File: src/rtl/motor_command_arbiter.sv
// Motor command arbiter: picks host, RC or failsafe command source each cycle,
// mixes RC throttle/steer, and slew-limits the two PWM width outputs.
module motor_command_arbiter #(
   parameter int unsigned NEUTRAL      = 127,
   parameter int unsigned HOST_TIMEOUT = 51000,
   parameter int unsigned RAMP_DIV     = 255,
   parameter int unsigned RAMP_STEP    = 4,
   parameter int unsigned MODE_THRESH  = 192
) (
   input  logic       clk_255kHz,
   input  logic       reset,
   input  logic [7:0] host_left,
   input  logic [7:0] host_right,
   input  logic       host_strobe,
   input  logic [2:0] rc_valid,
   input  logic [7:0] rc_throttle,
   input  logic [7:0] rc_steer,
   input  logic [7:0] rc_mode,
   output logic [7:0] width_left,
   output logic [7:0] width_right,
   output logic [1:0] mode,
   output logic       at_target
);

   localparam int unsigned TW = $clog2(HOST_TIMEOUT + 1);
   localparam int unsigned PW = (RAMP_DIV > 1) ? $clog2(RAMP_DIV) : 1;

   localparam logic [TW-1:0] TIMEOUT_C   = TW'(HOST_TIMEOUT);
   localparam logic [PW-1:0] PRESC_MAX_C = PW'(RAMP_DIV - 1);
   localparam logic [7:0]    NEUTRAL_C   = 8'(NEUTRAL);
   localparam logic [7:0]    THRESH_C    = 8'(MODE_THRESH);
   localparam logic [8:0]    STEP_C      = 9'(RAMP_STEP);

   typedef enum logic [1:0] {
      ST_FAILSAFE = 2'b00,
      ST_HOST     = 2'b01,
      ST_RC       = 2'b10
   } state_t;

   state_t        r_state;
   logic [TW-1:0] r_timer;
   logic [PW-1:0] r_presc;
   logic [7:0]    r_host_left;
   logic [7:0]    r_host_right;
   logic [7:0]    r_width_left;
   logic [7:0]    r_width_right;

   logic              w_rc_override;
   logic              w_tick;
   logic signed [9:0] w_thr;
   logic signed [9:0] w_steer_off;
   logic signed [9:0] w_mix_left;
   logic signed [9:0] w_mix_right;
   logic [7:0]        w_target_left;
   logic [7:0]        w_target_right;

   function automatic logic [7:0] f_clamp(input logic signed [9:0] v);
      if (v < 10'sd0)
         return 8'd0;
      else if (v > 10'sd255)
         return 8'd255;
      else
         return v[7:0];
   endfunction

   // Move cur toward tgt by at most STEP_C; lands exactly on tgt when close enough.
   function automatic logic [7:0] f_ramp(input logic [7:0] cur, input logic [7:0] tgt);
      logic [8:0] diff;
      logic [8:0] nxt;
      if (tgt >= cur) begin
         diff = {1'b0, tgt} - {1'b0, cur};
         nxt  = (diff <= STEP_C) ? {1'b0, tgt} : ({1'b0, cur} + STEP_C);
      end else begin
         diff = {1'b0, cur} - {1'b0, tgt};
         nxt  = (diff <= STEP_C) ? {1'b0, tgt} : ({1'b0, cur} - STEP_C);
      end
      return nxt[7:0];
   endfunction

   assign w_rc_override = (rc_valid == 3'b111) && (rc_mode >= THRESH_C);
   assign w_tick        = (r_presc == PRESC_MAX_C);

   // Host watchdog: restarts on each strobe, saturates at the timeout value.
   always_ff @(posedge clk_255kHz or posedge reset) begin
      if (reset)
         r_timer <= TIMEOUT_C;
      else if (host_strobe)
         r_timer <= '0;
      else if (r_timer < TIMEOUT_C)
         r_timer <= r_timer + 1'b1;
   end

   // Latch host widths on every strobe, regardless of the current source.
   always_ff @(posedge clk_255kHz or posedge reset) begin
      if (reset) begin
         r_host_left  <= NEUTRAL_C;
         r_host_right <= NEUTRAL_C;
      end else if (host_strobe) begin
         r_host_left  <= host_left;
         r_host_right <= host_right;
      end
   end

   // Source selection: RC override beats a fresh host strobe, which beats a live host session.
   always_ff @(posedge clk_255kHz or posedge reset) begin
      if (reset)
         r_state <= ST_FAILSAFE;
      else if (w_rc_override)
         r_state <= ST_RC;
      else if (host_strobe)
         r_state <= ST_HOST;
      else if ((r_state == ST_HOST) && (r_timer < TIMEOUT_C))
         r_state <= ST_HOST;
      else
         r_state <= ST_FAILSAFE;
   end

   // Free-running ramp prescaler; mode changes do not realign it.
   always_ff @(posedge clk_255kHz or posedge reset) begin
      if (reset)
         r_presc <= '0;
      else if (w_tick)
         r_presc <= '0;
      else
         r_presc <= r_presc + 1'b1;
   end

   // Arcade mix of throttle and centred steer, evaluated in signed 10-bit.
   always_comb begin
      w_thr       = signed'({2'b00, rc_throttle});
      w_steer_off = signed'({2'b00, rc_steer}) - 10'sd128;
      w_mix_left  = w_thr + w_steer_off;
      w_mix_right = w_thr - w_steer_off;
   end

   // Per-source width targets, driven by the registered state.
   always_comb begin
      w_target_left  = NEUTRAL_C;
      w_target_right = NEUTRAL_C;
      case (r_state)
         ST_HOST: begin
            w_target_left  = r_host_left;
            w_target_right = r_host_right;
         end
         ST_RC: begin
            w_target_left  = f_clamp(w_mix_left);
            w_target_right = f_clamp(w_mix_right);
         end
         default: begin
            w_target_left  = NEUTRAL_C;
            w_target_right = NEUTRAL_C;
         end
      endcase
   end

   // Output widths: snap to neutral in failsafe, otherwise slew on ramp ticks only.
   always_ff @(posedge clk_255kHz or posedge reset) begin
      if (reset) begin
         r_width_left  <= NEUTRAL_C;
         r_width_right <= NEUTRAL_C;
      end else if (r_state == ST_FAILSAFE) begin
         r_width_left  <= NEUTRAL_C;
         r_width_right <= NEUTRAL_C;
      end else if (w_tick) begin
         r_width_left  <= f_ramp(r_width_left, w_target_left);
         r_width_right <= f_ramp(r_width_right, w_target_right);
      end
   end

   assign width_left  = r_width_left;
   assign width_right = r_width_right;
   assign mode        = r_state;
   assign at_target   = (r_width_left == w_target_left) && (r_width_right == w_target_right);

endmodule

File: config.mk
export PLATFORM = asap7
export DESIGN_NAME = motor_command_arbiter
export DESIGN_NICKNAME = d
export VERILOG_FILES = /design/src/rtl/motor_command_arbiter.sv
export SDC_FILE = /design/constraint.sdc
export NUM_CORES = 1
export LEC_CHECK = 0
export BUFFER_PORTS_ARGS = -buffer_cell BUFx2_ASAP7_75t_R
export CAP_MARGIN = 15
export CELL_PAD_IN_SITES_DETAIL_PLACEMENT = 1
export CELL_PAD_IN_SITES_GLOBAL_PLACEMENT = 1
export CORE_MARGIN = 2.5
export CORE_UTILIZATION = 45
export CORNER = BC
export DETAILED_ROUTE_END_ITERATION = 7
export PLACE_DENSITY_LB_ADDON = 0.1
export SKIP_LAST_GASP = 1
export SLEW_MARGIN = 5
export SYNTH_ARGS = -nofsm -noshare
export SYNTH_HDL_FRONTEND = slang
export SYNTH_SLANG_ARGS = --single-unit
File: constraint.sdc
# times in ps, capacitances in fF
create_clock -name clk_255kHz -period 750 [get_ports clk_255kHz]
set_input_delay 0 -clock clk_255kHz [delete_from_list [all_inputs] [get_ports clk_255kHz]]
set_output_delay 0 -clock clk_255kHz [all_outputs]
set_load 1 [all_outputs]
==> metrics, run 1 <==
cts repair resizes 0; GR Overflow Total 0; Final TNS setup 0 ps; synth cell count leaders INVx1, DFFASRHQNx1, NAND2x1; share of cells above drive strength 1 39.5%; Via-to-Cell Ratio 7.58; Hold Buf Count CTS 69; Die Y 19.3 µm; most common cell in the netlist INVx1; crit path capture width_left[2]$_DFFE_PP1P_; Avg Cell Area, Syn 0.128 µm²; Final Max Slew Viols 0; status complete, no violations; Antenna Cells 0; Netlist cell types 45; Initial Utilization 46.2%; global-route wire length before repair 3650 µm; Post-CTS Setup Repair Bufs 0; M4 wire len 210 µm; Final Util 53.2%; top cells by area, synth DFFASRHQNx1, XNOR2x2, NAND2x1; number of global-route vias before repair 7104; M3 routed WL 1170 µm; top-area cell type share of the netlist area 23.8%; core area 200 µm²; TritonCTS clock tree done; Boundary Pins 65; Final min period 525 ps; nets@finish 940; largest area contributor in the netlist DFFASRHQNx1; clk slew on worst S/H paths 16 ps; Pwr Density 7920 nW/µm²; sequential area share after synthesis 23.8%; DRT Pass-1 Iters 4; Clock Sinks 58; Final period util 69.9%; Critical Path AT 567 ps; final WL 2350 µm; cell count after synthesis 722; Worst Reg-to-Reg Cells 16; Max IR drop VDD 1910 µV; Setup CP Type register to register; gr usage total 7.49%; WL M2 930 µm; DP HPWL 1790 µm; Hold WC Path Type primary input to register; Die X 19.3 µm; top_reg_cell synth DFFASRHQNx1; Iter 0 DRT Violations 212; Clock Latency Late Sink 49 ps; crit path launch mode[1]$_DFF_PP0_; Fin Clk Skew 4.60 ps; cell row count 52; hold_sp host_left[2]; largest net degree at the start of global routing 59; Detail Route Antenna Nets 0; endpoints failing setup 0; Max Cap Viol 0; CP Data Required Time 792 ps; asr flop ratio synth 100%; worst slew pin tran 250 ps; Mapped Area 92.4 µm²; worst reg2reg startpoint mode[1]$_DFF_PP0_; Layout area overhead 15.3%; IO buf count 58; Clock Path Buffers 2; Wirelength per Cell 2.35 µm; die area 374 µm²; Max Freq 1.91 GHz; routed vias 7558; R2R Setup Slk 225 ps; Fin. Hold Viols 0; DRC viols 0; RSZ-0062 raised after global routing no; RR Endpoint width_left[2]$_DFFE_PP1P_; largest fanout on the critical path 18; leakage 60.2 nW; Yosys reg bits 58; CTS H-tree depth 3; Critical Path Source Type register; Num CTS Buffers 9; Yosys warning count 1; Worst slew margin 22.0%; Placer Congestion 0.583; Worst setup EP type register; clk root buf BUFx4
[power by group]
group          switching, W  internal (W)  leakage (nW)
registers         0.0000443      0.000120          6.62
logic              0.000285      0.000293          52.2
clock network     0.0000486     0.0000533          1.44
[state kept, by name (all words and copies together) (netlist names)]
| name | count |
|---|---|
| r_timer | 16 |
| width_right | 8 |
| width_left | 8 |
| mode | 2 |
| r_presc | 8 |
| r_host_right | 8 |
| r_host_left | 8 |
[final cells by class]
class,instances,area (µm²)
flip-flops and latches,58,22.0
multi-input cells,558,64.2
repair buffers,133,9.93
clock buffers,13,1.57
clock inverters,3,0.248
well taps,104,3.03
fillers,1464,93.6
inverters,70,3.11
tie cells,58,2.54
[metal layers]
metal  track usage, %  vias up  share of wire [%]
M1                  -     2867                  -
M2               16.7     4300                 40
M3               15.4      350                 50
M4               2.81       41                8.9
M5               1.26        0                1.4
M6                  0        0                  0
M7                  0        -                  0
[cell usage in the layout, fill, tap and decap left out, types with 7 or more instances in the layout]
| master | netlist | routed |
|---|---|---|
| AND2x2 | 36 | 36 |
| AO22x1 | 9 | 9 |
| AND4x1 | 15 | 15 |
| NAND3x1 | 7 | 7 |
| DFFASRHQNx1 | 58 | 58 |
| OR4x1 | 15 | 15 |
| NOR2x1 | 20 | 20 |
| AO32x1 | 9 | 9 |
| OA211x2 | 16 | 16 |
| AO31x2 | 9 | 9 |
| XNOR2x2 | 36 | 36 |
| XOR2x2 | 11 | 11 |
| INVx1 | 68 | 67 |
| BUFx2 | 22 | 132 |
| TIEHIx1 | 1 | 58 |
| BUFx4 | 1 | 9 |
| MAJx2 | 18 | 18 |
| OA21x2 | 39 | 39 |
| AO21x1 | 53 | 53 |
| NAND2x1 | 57 | 57 |
| OAI21x1 | 27 | 27 |
| AOI211x1 | 13 | 13 |
| AO221x1 | 10 | 10 |
| AND3x1 | 34 | 34 |
| AO211x2 | 7 | 7 |
| OR2x2 | 19 | 19 |
| OR3x1 | 40 | 40 |
| AOI21x1 | 12 | 12 |
[kinds of logic (layout without fill, tap and decap cells)]
group,after synthesis,after routing,share of synthesized area [%]
fa+ha+maj,24,24,3.88
simple gates,259,259,26.3
flops,58,58,23.8
other cells,1,58,0.0473
xor+xnor,49,49,8.53
compound gates,226,226,30.6
buf+inv,105,219,6.77
[through the flow]
step	instance area, µm²	hold WS, ps	worst slack [ps]	power, W	instances
2_1_floorplan	94.9	3.55	292	0.000673	779
3_3_place_gp	99.0	16.1	235	0.000724	906
3_5_place_dp	99.4	16.2	230	0.000734	908
4_1_cts	106	0.00563	226	0.000844	993
5_1_grt	107	0.424	204	0.000875	997
6_report	107	1.80	225	0.000844	997
[worst min path at each step]
stage | end | slack (ps) | cells after the start
after floorplan | mode[1]$_DFF_PP0_ | 4 | 1
after global placement | r_host_left[4]$_DFFE_PP1P_ | 16 | 2
after detailed placement | r_host_left[4]$_DFFE_PP1P_ | 16 | 2
after CTS | r_host_left[1]$_DFFE_PP1P_ | 0.006 | 5
after global routing | r_host_right[0]$_DFFE_PP1P_ | 0.4 | 5
final | r_host_left[2]$_DFFE_PP1P_ | 2 | 5
[worst max-delay path, stage by stage (launching register included)]
cell and delay (ps):
DFFASRHQNx1 64, INVx1 38, NAND2x1 68, AO22x1 29, AO31x2 29, XNOR2x2 35
NAND3x1 10, OAI21x1 15, OAI21x1 11, FAx1 51, INVx1 9, AND4x1 20
AND5x1 41, AO32x1 26, INVx1 19, OA211x2 28, AO21x1 16
(Power assumes the default switching activity.)
==> run 2: changes to the inputs <==
Settings changed: CORE_UTILIZATION 45 to 44.
Clock period 750 ps to 470 ps, I/O delays scaled along.
==> run 2 against run 1 <==
Against the previous run: flip-flop and latch count unchanged; total power increased by 60%; sequential power increased by 57%; register-to-register slack got worse by 200 ps; first-iteration DRC count increased by 0.94%; clock-buffer cell count decreased by 1; non-clock buffer count increased by 15; sequential share of layout area decreased by 0.22 points; routed wire length increased by 2.6%; via count about the same.
==> metrics, run 2 (synthesis results as in run 1) <==
largest fanout on the critical path 9 (was 18); Detail Route Antenna Nets 0 (unchanged); Antenna Cells 0 (unchanged); M3 routed WL 1200 µm (was 1170 µm); Fin Clk Skew 3.30 ps (was 4.60 ps); status complete, no violations (unchanged); gr usage total 7.45% (was 7.49%); final WL 2410 µm (was 2350 µm); Cell Chain, Critical Path INVx1, BUFx3, AND3x1, AO22x1, AO31x2, XNOR2x2, NAND3x1, OAI21x1, OAI21x1, FAx1, INVx1, AND4x1, AND5x1, AO32x1, INVx1, OA211x2, AO21x1 (was INVx1, NAND2x1, AO22x1, AO31x2, XNOR2x2, NAND3x1, OAI21x1, OAI21x1, FAx1, INVx1, AND4x1, AND5x1, AO32x1, INVx1, OA211x2, AO21x1); CP Data Required Time 514 ps (was 792 ps); DRT Pass-1 Iters 6 (was 4); IO buf count 58 (unchanged); Wirelength per Cell 2.38 µm (was 2.35 µm); share of cells above drive strength 1 40.5% (was 39.5%); Worst Reg-to-Reg Cells 17 (was 16); clk slew on worst S/H paths 16 ps (about the same); Fin. Hold Viols 0 (unchanged); Die X 19.5 µm (was 19.3 µm); largest net degree at the start of global routing 59 (unchanged); Boundary Pins 65 (unchanged); M4 wire len 204 µm (was 210 µm); crit-path most repeated cell INVx1 (unchanged); Clock Sinks 58 (unchanged); CTS H-tree depth 3 (unchanged); TritonCTS clock tree done (unchanged); most frequent cells in the layout BUFx2, INVx1, DFFASRHQNx1, TIEHIx1, NAND2x1 (unchanged); worst hold slack 0.274 ps (was 1.80 ps); worst setup margin 27.3 ps (was 225 ps); Max IR drop VDD 4070 µV (was 1910 µV); Setup CP Type register to register (unchanged); cts repair resizes 0 (unchanged); clk root buf BUFx4 (unchanged); nets@finish 955 (was 940); most common cell after layout, fill and taps aside BUFx2 (unchanged); Worst setup EP type register (unchanged); Clock Path Buffers 2 (unchanged); core area 202 µm² (was 200 µm²); dpl ws -0.749 ps (was 230 ps); DRC viols 0 (unchanged); Pwr Density 12500 nW/µm² (was 7920 nW/µm²); max reg flops 16 (unchanged); Iter 0 DRT Violations 214 (was 212); Initial Utilization 45.7% (was 46.2%); Hold WC Path Type primary input to asynchronous set/reset pin (was primary input to register); Num CTS Buffers 9 (unchanged); WP buf/inv 4 (was 3); Max stage delay on crit path 44 ps (was 68 ps); cell row count 52 (unchanged); Die Y 19.5 µm (was 19.3 µm); RSZ-0062 raised after global routing no (unchanged); R2R Setup Slk 27 ps (was 225 ps); RR Endpoint width_left[2]$_DFFE_PP1P_ (unchanged); Final min period 443 ps (was 525 ps); CP max-delay cell DFFASRHQNx1 (was NAND2x1); Critical Path Source Type register (unchanged); cell family with most CP delay compound AO/OA/AOI/OAI gates (unchanged); Final Util 53.2% (about the same); Critical Path AT 487 ps (was 567 ps); global-route wire length before repair 3760 µm (was 3650 µm); number of global-route vias before repair 7149 (was 7104); routed vias 7559 (was 7558); GR Overflow Total 0 (unchanged); Placer Congestion 0.586 (was 0.583); Max Freq 2.26 GHz (was 1.91 GHz); Clock Latency Late Sink 48 ps (was 49 ps); WL M2 953 µm (was 930 µm); total power 0.00135 W (was 0.000844 W); Via-to-Cell Ratio 7.47 (was 7.58); Layout area overhead 16.5% (was 15.3%); Final period util 94.2% (was 69.9%); endpoints failing setup 0 (unchanged); Most flops, register r_timer (unchanged); leakage 61.6 nW (was 60.2 nW); worst reg2reg startpoint mode[1]$_DFF_PP0_ (unchanged); die area 380 µm² (was 374 µm²); Worst slew margin 23.8% (was 22.0%); Max Cap Viol 0 (unchanged); worst slew pin tran 244 ps (was 250 ps); DP HPWL 1830 µm (was 1790 µm); Final Max Slew Viols 0 (unchanged)
[run 2: cell types whose count changed in the layout (fill, tap and decap cells not counted), sizes merged]
cell	before	now
INV	73	74
BUF	146	160
[run 2: final cells by class]
cell class | instances | area, µm²
tie cells | 58 | 2.54
well taps | 104 | 3.03
fillers | 1472 | 94.7
clock inverters | 4 | 0.321
flip-flops and latches | 58 | 22.0
multi-input cells | 558 | 64.2
repair buffers | 148 | 11.4
inverters | 70 | 3.11
clock buffers | 12 | 1.24
[run 2: metal layers]
metal / track usage, % / part of all wire (%)
M2: 16.5 / 40
M3: 15.3 / 50
M4: 2.50 / 8.5
M5: 1.70 / 2.2
M6: 0 / 0
M7: 0 / 0
[run 2: worst max-delay path by stage]
| stage | cells past startpoint | slack (ps) | from | to |
|---|---|---|---|---|
| floorplan | 21 | 12 | rc_steer[1] | width_left[2]$_DFFE_PP1P_ |
| global placement | 22 | 9 | rc_throttle[0] | width_left[2]$_DFFE_PP1P_ |
| detailed placement | 22 | -0.7 | rc_throttle[0] | width_left[2]$_DFFE_PP1P_ |
| CTS | 17 | 29 | mode[1]$_DFF_PP0_ | width_left[2]$_DFFE_PP1P_ |
| global route | 17 | 14 | mode[1]$_DFF_PP0_ | width_left[2]$_DFFE_PP1P_ |
| finish | 17 | 27 | mode[1]$_DFF_PP0_ | width_left[2]$_DFFE_PP1P_ |
[run 2: stage by stage]
stage | instance area [µm²] | instances | TNS [ps]
4_1_cts | 108 | 1012 | 0
5_1_grt | 108 | 1012 | 0
2_1_floorplan | 94.9 | 779 | 0
6_report | 108 | 1012 | 0
3_3_place_gp | 101 | 923 | 0
3_5_place_dp | 101 | 925 | -0.749
[run 2: what timing repair did]
item | in CTS | in global routing
setup buffers | 0 | 0
endpoints found under the hold margin | 24 | 0
hold buffers | 71 | 0
[run 2: power breakdown]
group,total [W],internal (W),leakage (nW),switching [W]
registers,0.000258,0.000192,6.62,0.0000664
clock network,0.000143,0.0000654,1.15,0.0000781
logic,0.000948,0.000482,53.8,0.000466
==> run 3: changes to the inputs <==
Settings changed: BUFFER_PORTS_ARGS -buffer_cell BUFx2_ASAP7_75t_R to -buffer_cell BUFx4_ASAP7_75t_R.
==> run 3 against run 2 <==
Against the previous run: clock-buffer cell count rose by 1; largest power group unchanged; final area rose by 1.0%; combinational power rose by 2.2%; global-route usage barely moved; utilization rose by 0.54 points; clock skew barely moved.
==> metrics, run 3 (synthesis results as in run 1) <==
status complete, no violations (unchanged); Critical Path Source Type register (unchanged); clk root buf BUFx4 (unchanged); Final Max Slew Viols 0 (unchanged); Clock Path Buffers 2 (unchanged); largest fanout on the critical path 8 (was 9); CTS H-tree depth 3 (unchanged); final WL 2390 µm (was 2410 µm); Iter 0 DRT Violations 194 (was 214); hold_sp host_strobe; nets@finish 944 (was 955); number of global-route vias before repair 7173 (was 7149); routed vias 7520 (was 7559); Max IR drop VDD 3510 µV (was 4070 µV); Pwr Density 12800 nW/µm² (was 12500 nW/µm²); endpoints failing setup 0 (unchanged); Boundary Pins 65 (unchanged); RSZ-0062 raised after global routing no (unchanged); gr usage total 7.45% (about the same); Critical Path AT 489 ps (was 487 ps); Worst Reg-to-Reg Cells 16 (was 17); Clock Sinks 58 (unchanged); Fin Clk Skew 3.29 ps (was 3.30 ps); most frequent cells in the layout INVx1, BUFx4, BUFx2 (was BUFx2, INVx1, DFFASRHQNx1, TIEHIx1, NAND2x1); net switching power 0.000610 W (about the same); Final min period 456 ps (was 443 ps); Worst slew margin 27.0% (was 23.8%); Most flops, register r_timer (unchanged); Power Internal 0.000780 W (was 0.000739 W); core area 202 µm² (unchanged); IO buf count 58 (unchanged); Wirelength per Cell 2.39 µm (was 2.38 µm); Hold WC Path Type primary input to register (was primary input to asynchronous set/reset pin); Die X 19.5 µm (unchanged); Comb pwr share 69.7% (was 70.3%); clock share of power 11.7% (was 10.6%); clk slew on worst S/H paths 17 ps (was 16 ps); Setup CP Type register to register (unchanged); Clock Latency Late Sink 48 ps (about the same); max reg flops 16 (unchanged); Post-CTS Setup Repair Bufs 0 (unchanged); DRT Pass-1 Iters 4 (was 6); leakage 63.3 nW (was 61.6 nW); sw frac 43.9% (was 45.2%); largest net degree at the start of global routing 59 (unchanged); fillers 1476 (was 1472); Final period util 97.0% (was 94.2%); Fin. Hold Viols 0 (unchanged); GR Overflow Total 0 (unchanged); Num CTS Buffers 9 (unchanged); DP HPWL 1820 µm (was 1830 µm); Layout area overhead 17.7% (was 16.5%); Antenna Cells 0 (unchanged); Initial Utilization 45.7% (unchanged); die area 380 µm² (unchanged); DRC viols 0 (unchanged); Max Freq 2.19 GHz (was 2.26 GHz); worst slew pin tran 234 ps (was 244 ps); global-route wire length before repair 3760 µm (about the same); Detail Route Antenna Nets 0 (unchanged); crit path launch mode[0]$_DFF_PP0_ (was mode[1]$_DFF_PP0_); Worst setup EP type register (unchanged); Via-to-Cell Ratio 7.51 (was 7.47); fin cells 1001 (was 1012); dpl cells 925 (unchanged); Placer Congestion 0.578 (was 0.586); WHS Path Cells 5; Max Cap Viol 0 (unchanged); TritonCTS clock tree done (unchanged); total power 0.00139 W (was 0.00135 W); share of cells above drive strength 1 39.8% (was 40.5%); Seq pwr share 18.6% (was 19.1%); CP Data Required Time 504 ps (was 514 ps); Die Y 19.5 µm (unchanged); cell row count 52 (unchanged); worst reg2reg startpoint mode[0]$_DFF_PP0_ (was mode[1]$_DFF_PP0_)
## run 3: changes by cell type in the layout (fill, tap and decap cells not counted)
cell	change
BUFx12	+1
BUFx2	-70
BUFx3	+1
INVx3	-1
BUFx6f	-1
BUFx8	+1
BUFx4	+58
## run 3: layer usage
metal	track usage (%)	routed length, µm	up-vias
M2	16.8	953	4282
M5	1.27	39	0
M4	2.60	202	27
M1	-	-	2874
M7	0	0	-
M6	0	0	0
M3	15.3	1200	337
## run 3: power by group through the flow
| stage | sequential (W) | clock, W | combinational, W |
|---|---|---|---|
| floorplan | 0.000214 | 0 | 0.000859 |
| global placement | 0.000259 | 0 | 0.000940 |
| CTS | 0.000257 | 0.000165 | 0.000968 |
| global route | 0.000261 | 0.000171 | 0.00101 |
| detailed placement | 0.000261 | 0 | 0.000954 |
| finish | 0.000258 | 0.000163 | 0.000969 |
## run 3: worst paths after layout
| check | to | slack, ps |
|---|---|---|
| min reg2reg | r_timer[2]$_DFFE_PP0P_ | 44 |
| min in group asynchronous | r_timer[6]$_DFFE_PP0P_ | 9 |
| max | width_left[3]$_DFFE_PP1P_ | 14 |
| max in group asynchronous | r_host_right[3]$_DFFE_PP1P_ | 372 |
| max reg2reg | width_left[3]$_DFFE_PP1P_ | 14 |
| min | r_timer[3]$_DFFE_PP1P_ | 6 |
## run 3: repair_timing
item                                   CTS  global route
hold buffers                            60             0
gates resized for setup                  0             0
endpoints found under the hold margin   24             0
## run 3: worst max-delay path, stage by stage (launching register included)
cell	delay, ps
DFFASRHQNx1	65
INVx1	24
AND2x2	30
AO32x1	29
AOI21x1	20
OR2x2	23
AOI211x1	25
OAI21x1	23
OAI21x1	12
FAx1	41
INVx1	11
AND4x1	20
AND5x1	40
NOR2x1	22
OR4x1	29
AND3x1	14
OAI22x1	10
## run 3: stage by stage
step                      area [µm²]  util, %  hold slack [ps]  setup TNS [ps]  worst slack (ps)
final                            109     53.8             5.85               0              14.3
after global routing             109     53.8             4.23               0              5.58
after CTS                        109     53.8             3.70               0              18.6
after detailed placement         103     50.7             17.8           -14.0             -7.24
after global placement           102     50.5             17.4               0              4.41
after floorplan                 94.9        -             3.55               0              12.3
## run 3: cell type report
type | instances | area [µm²] | share of cell area, %
tap | 104 | 3.03 | 2.79
inverter | 70 | 3.11 | 2.85
clock inverter | 3 | 0.248 | 0.228
timing repair buffer | 137 | 12.2 | 11.2
multi-input combinational | 558 | 64.2 | 58.9
sequential | 58 | 22.0 | 20.2
tie | 58 | 2.54 | 2.33
clock buffer | 13 | 1.57 | 1.45
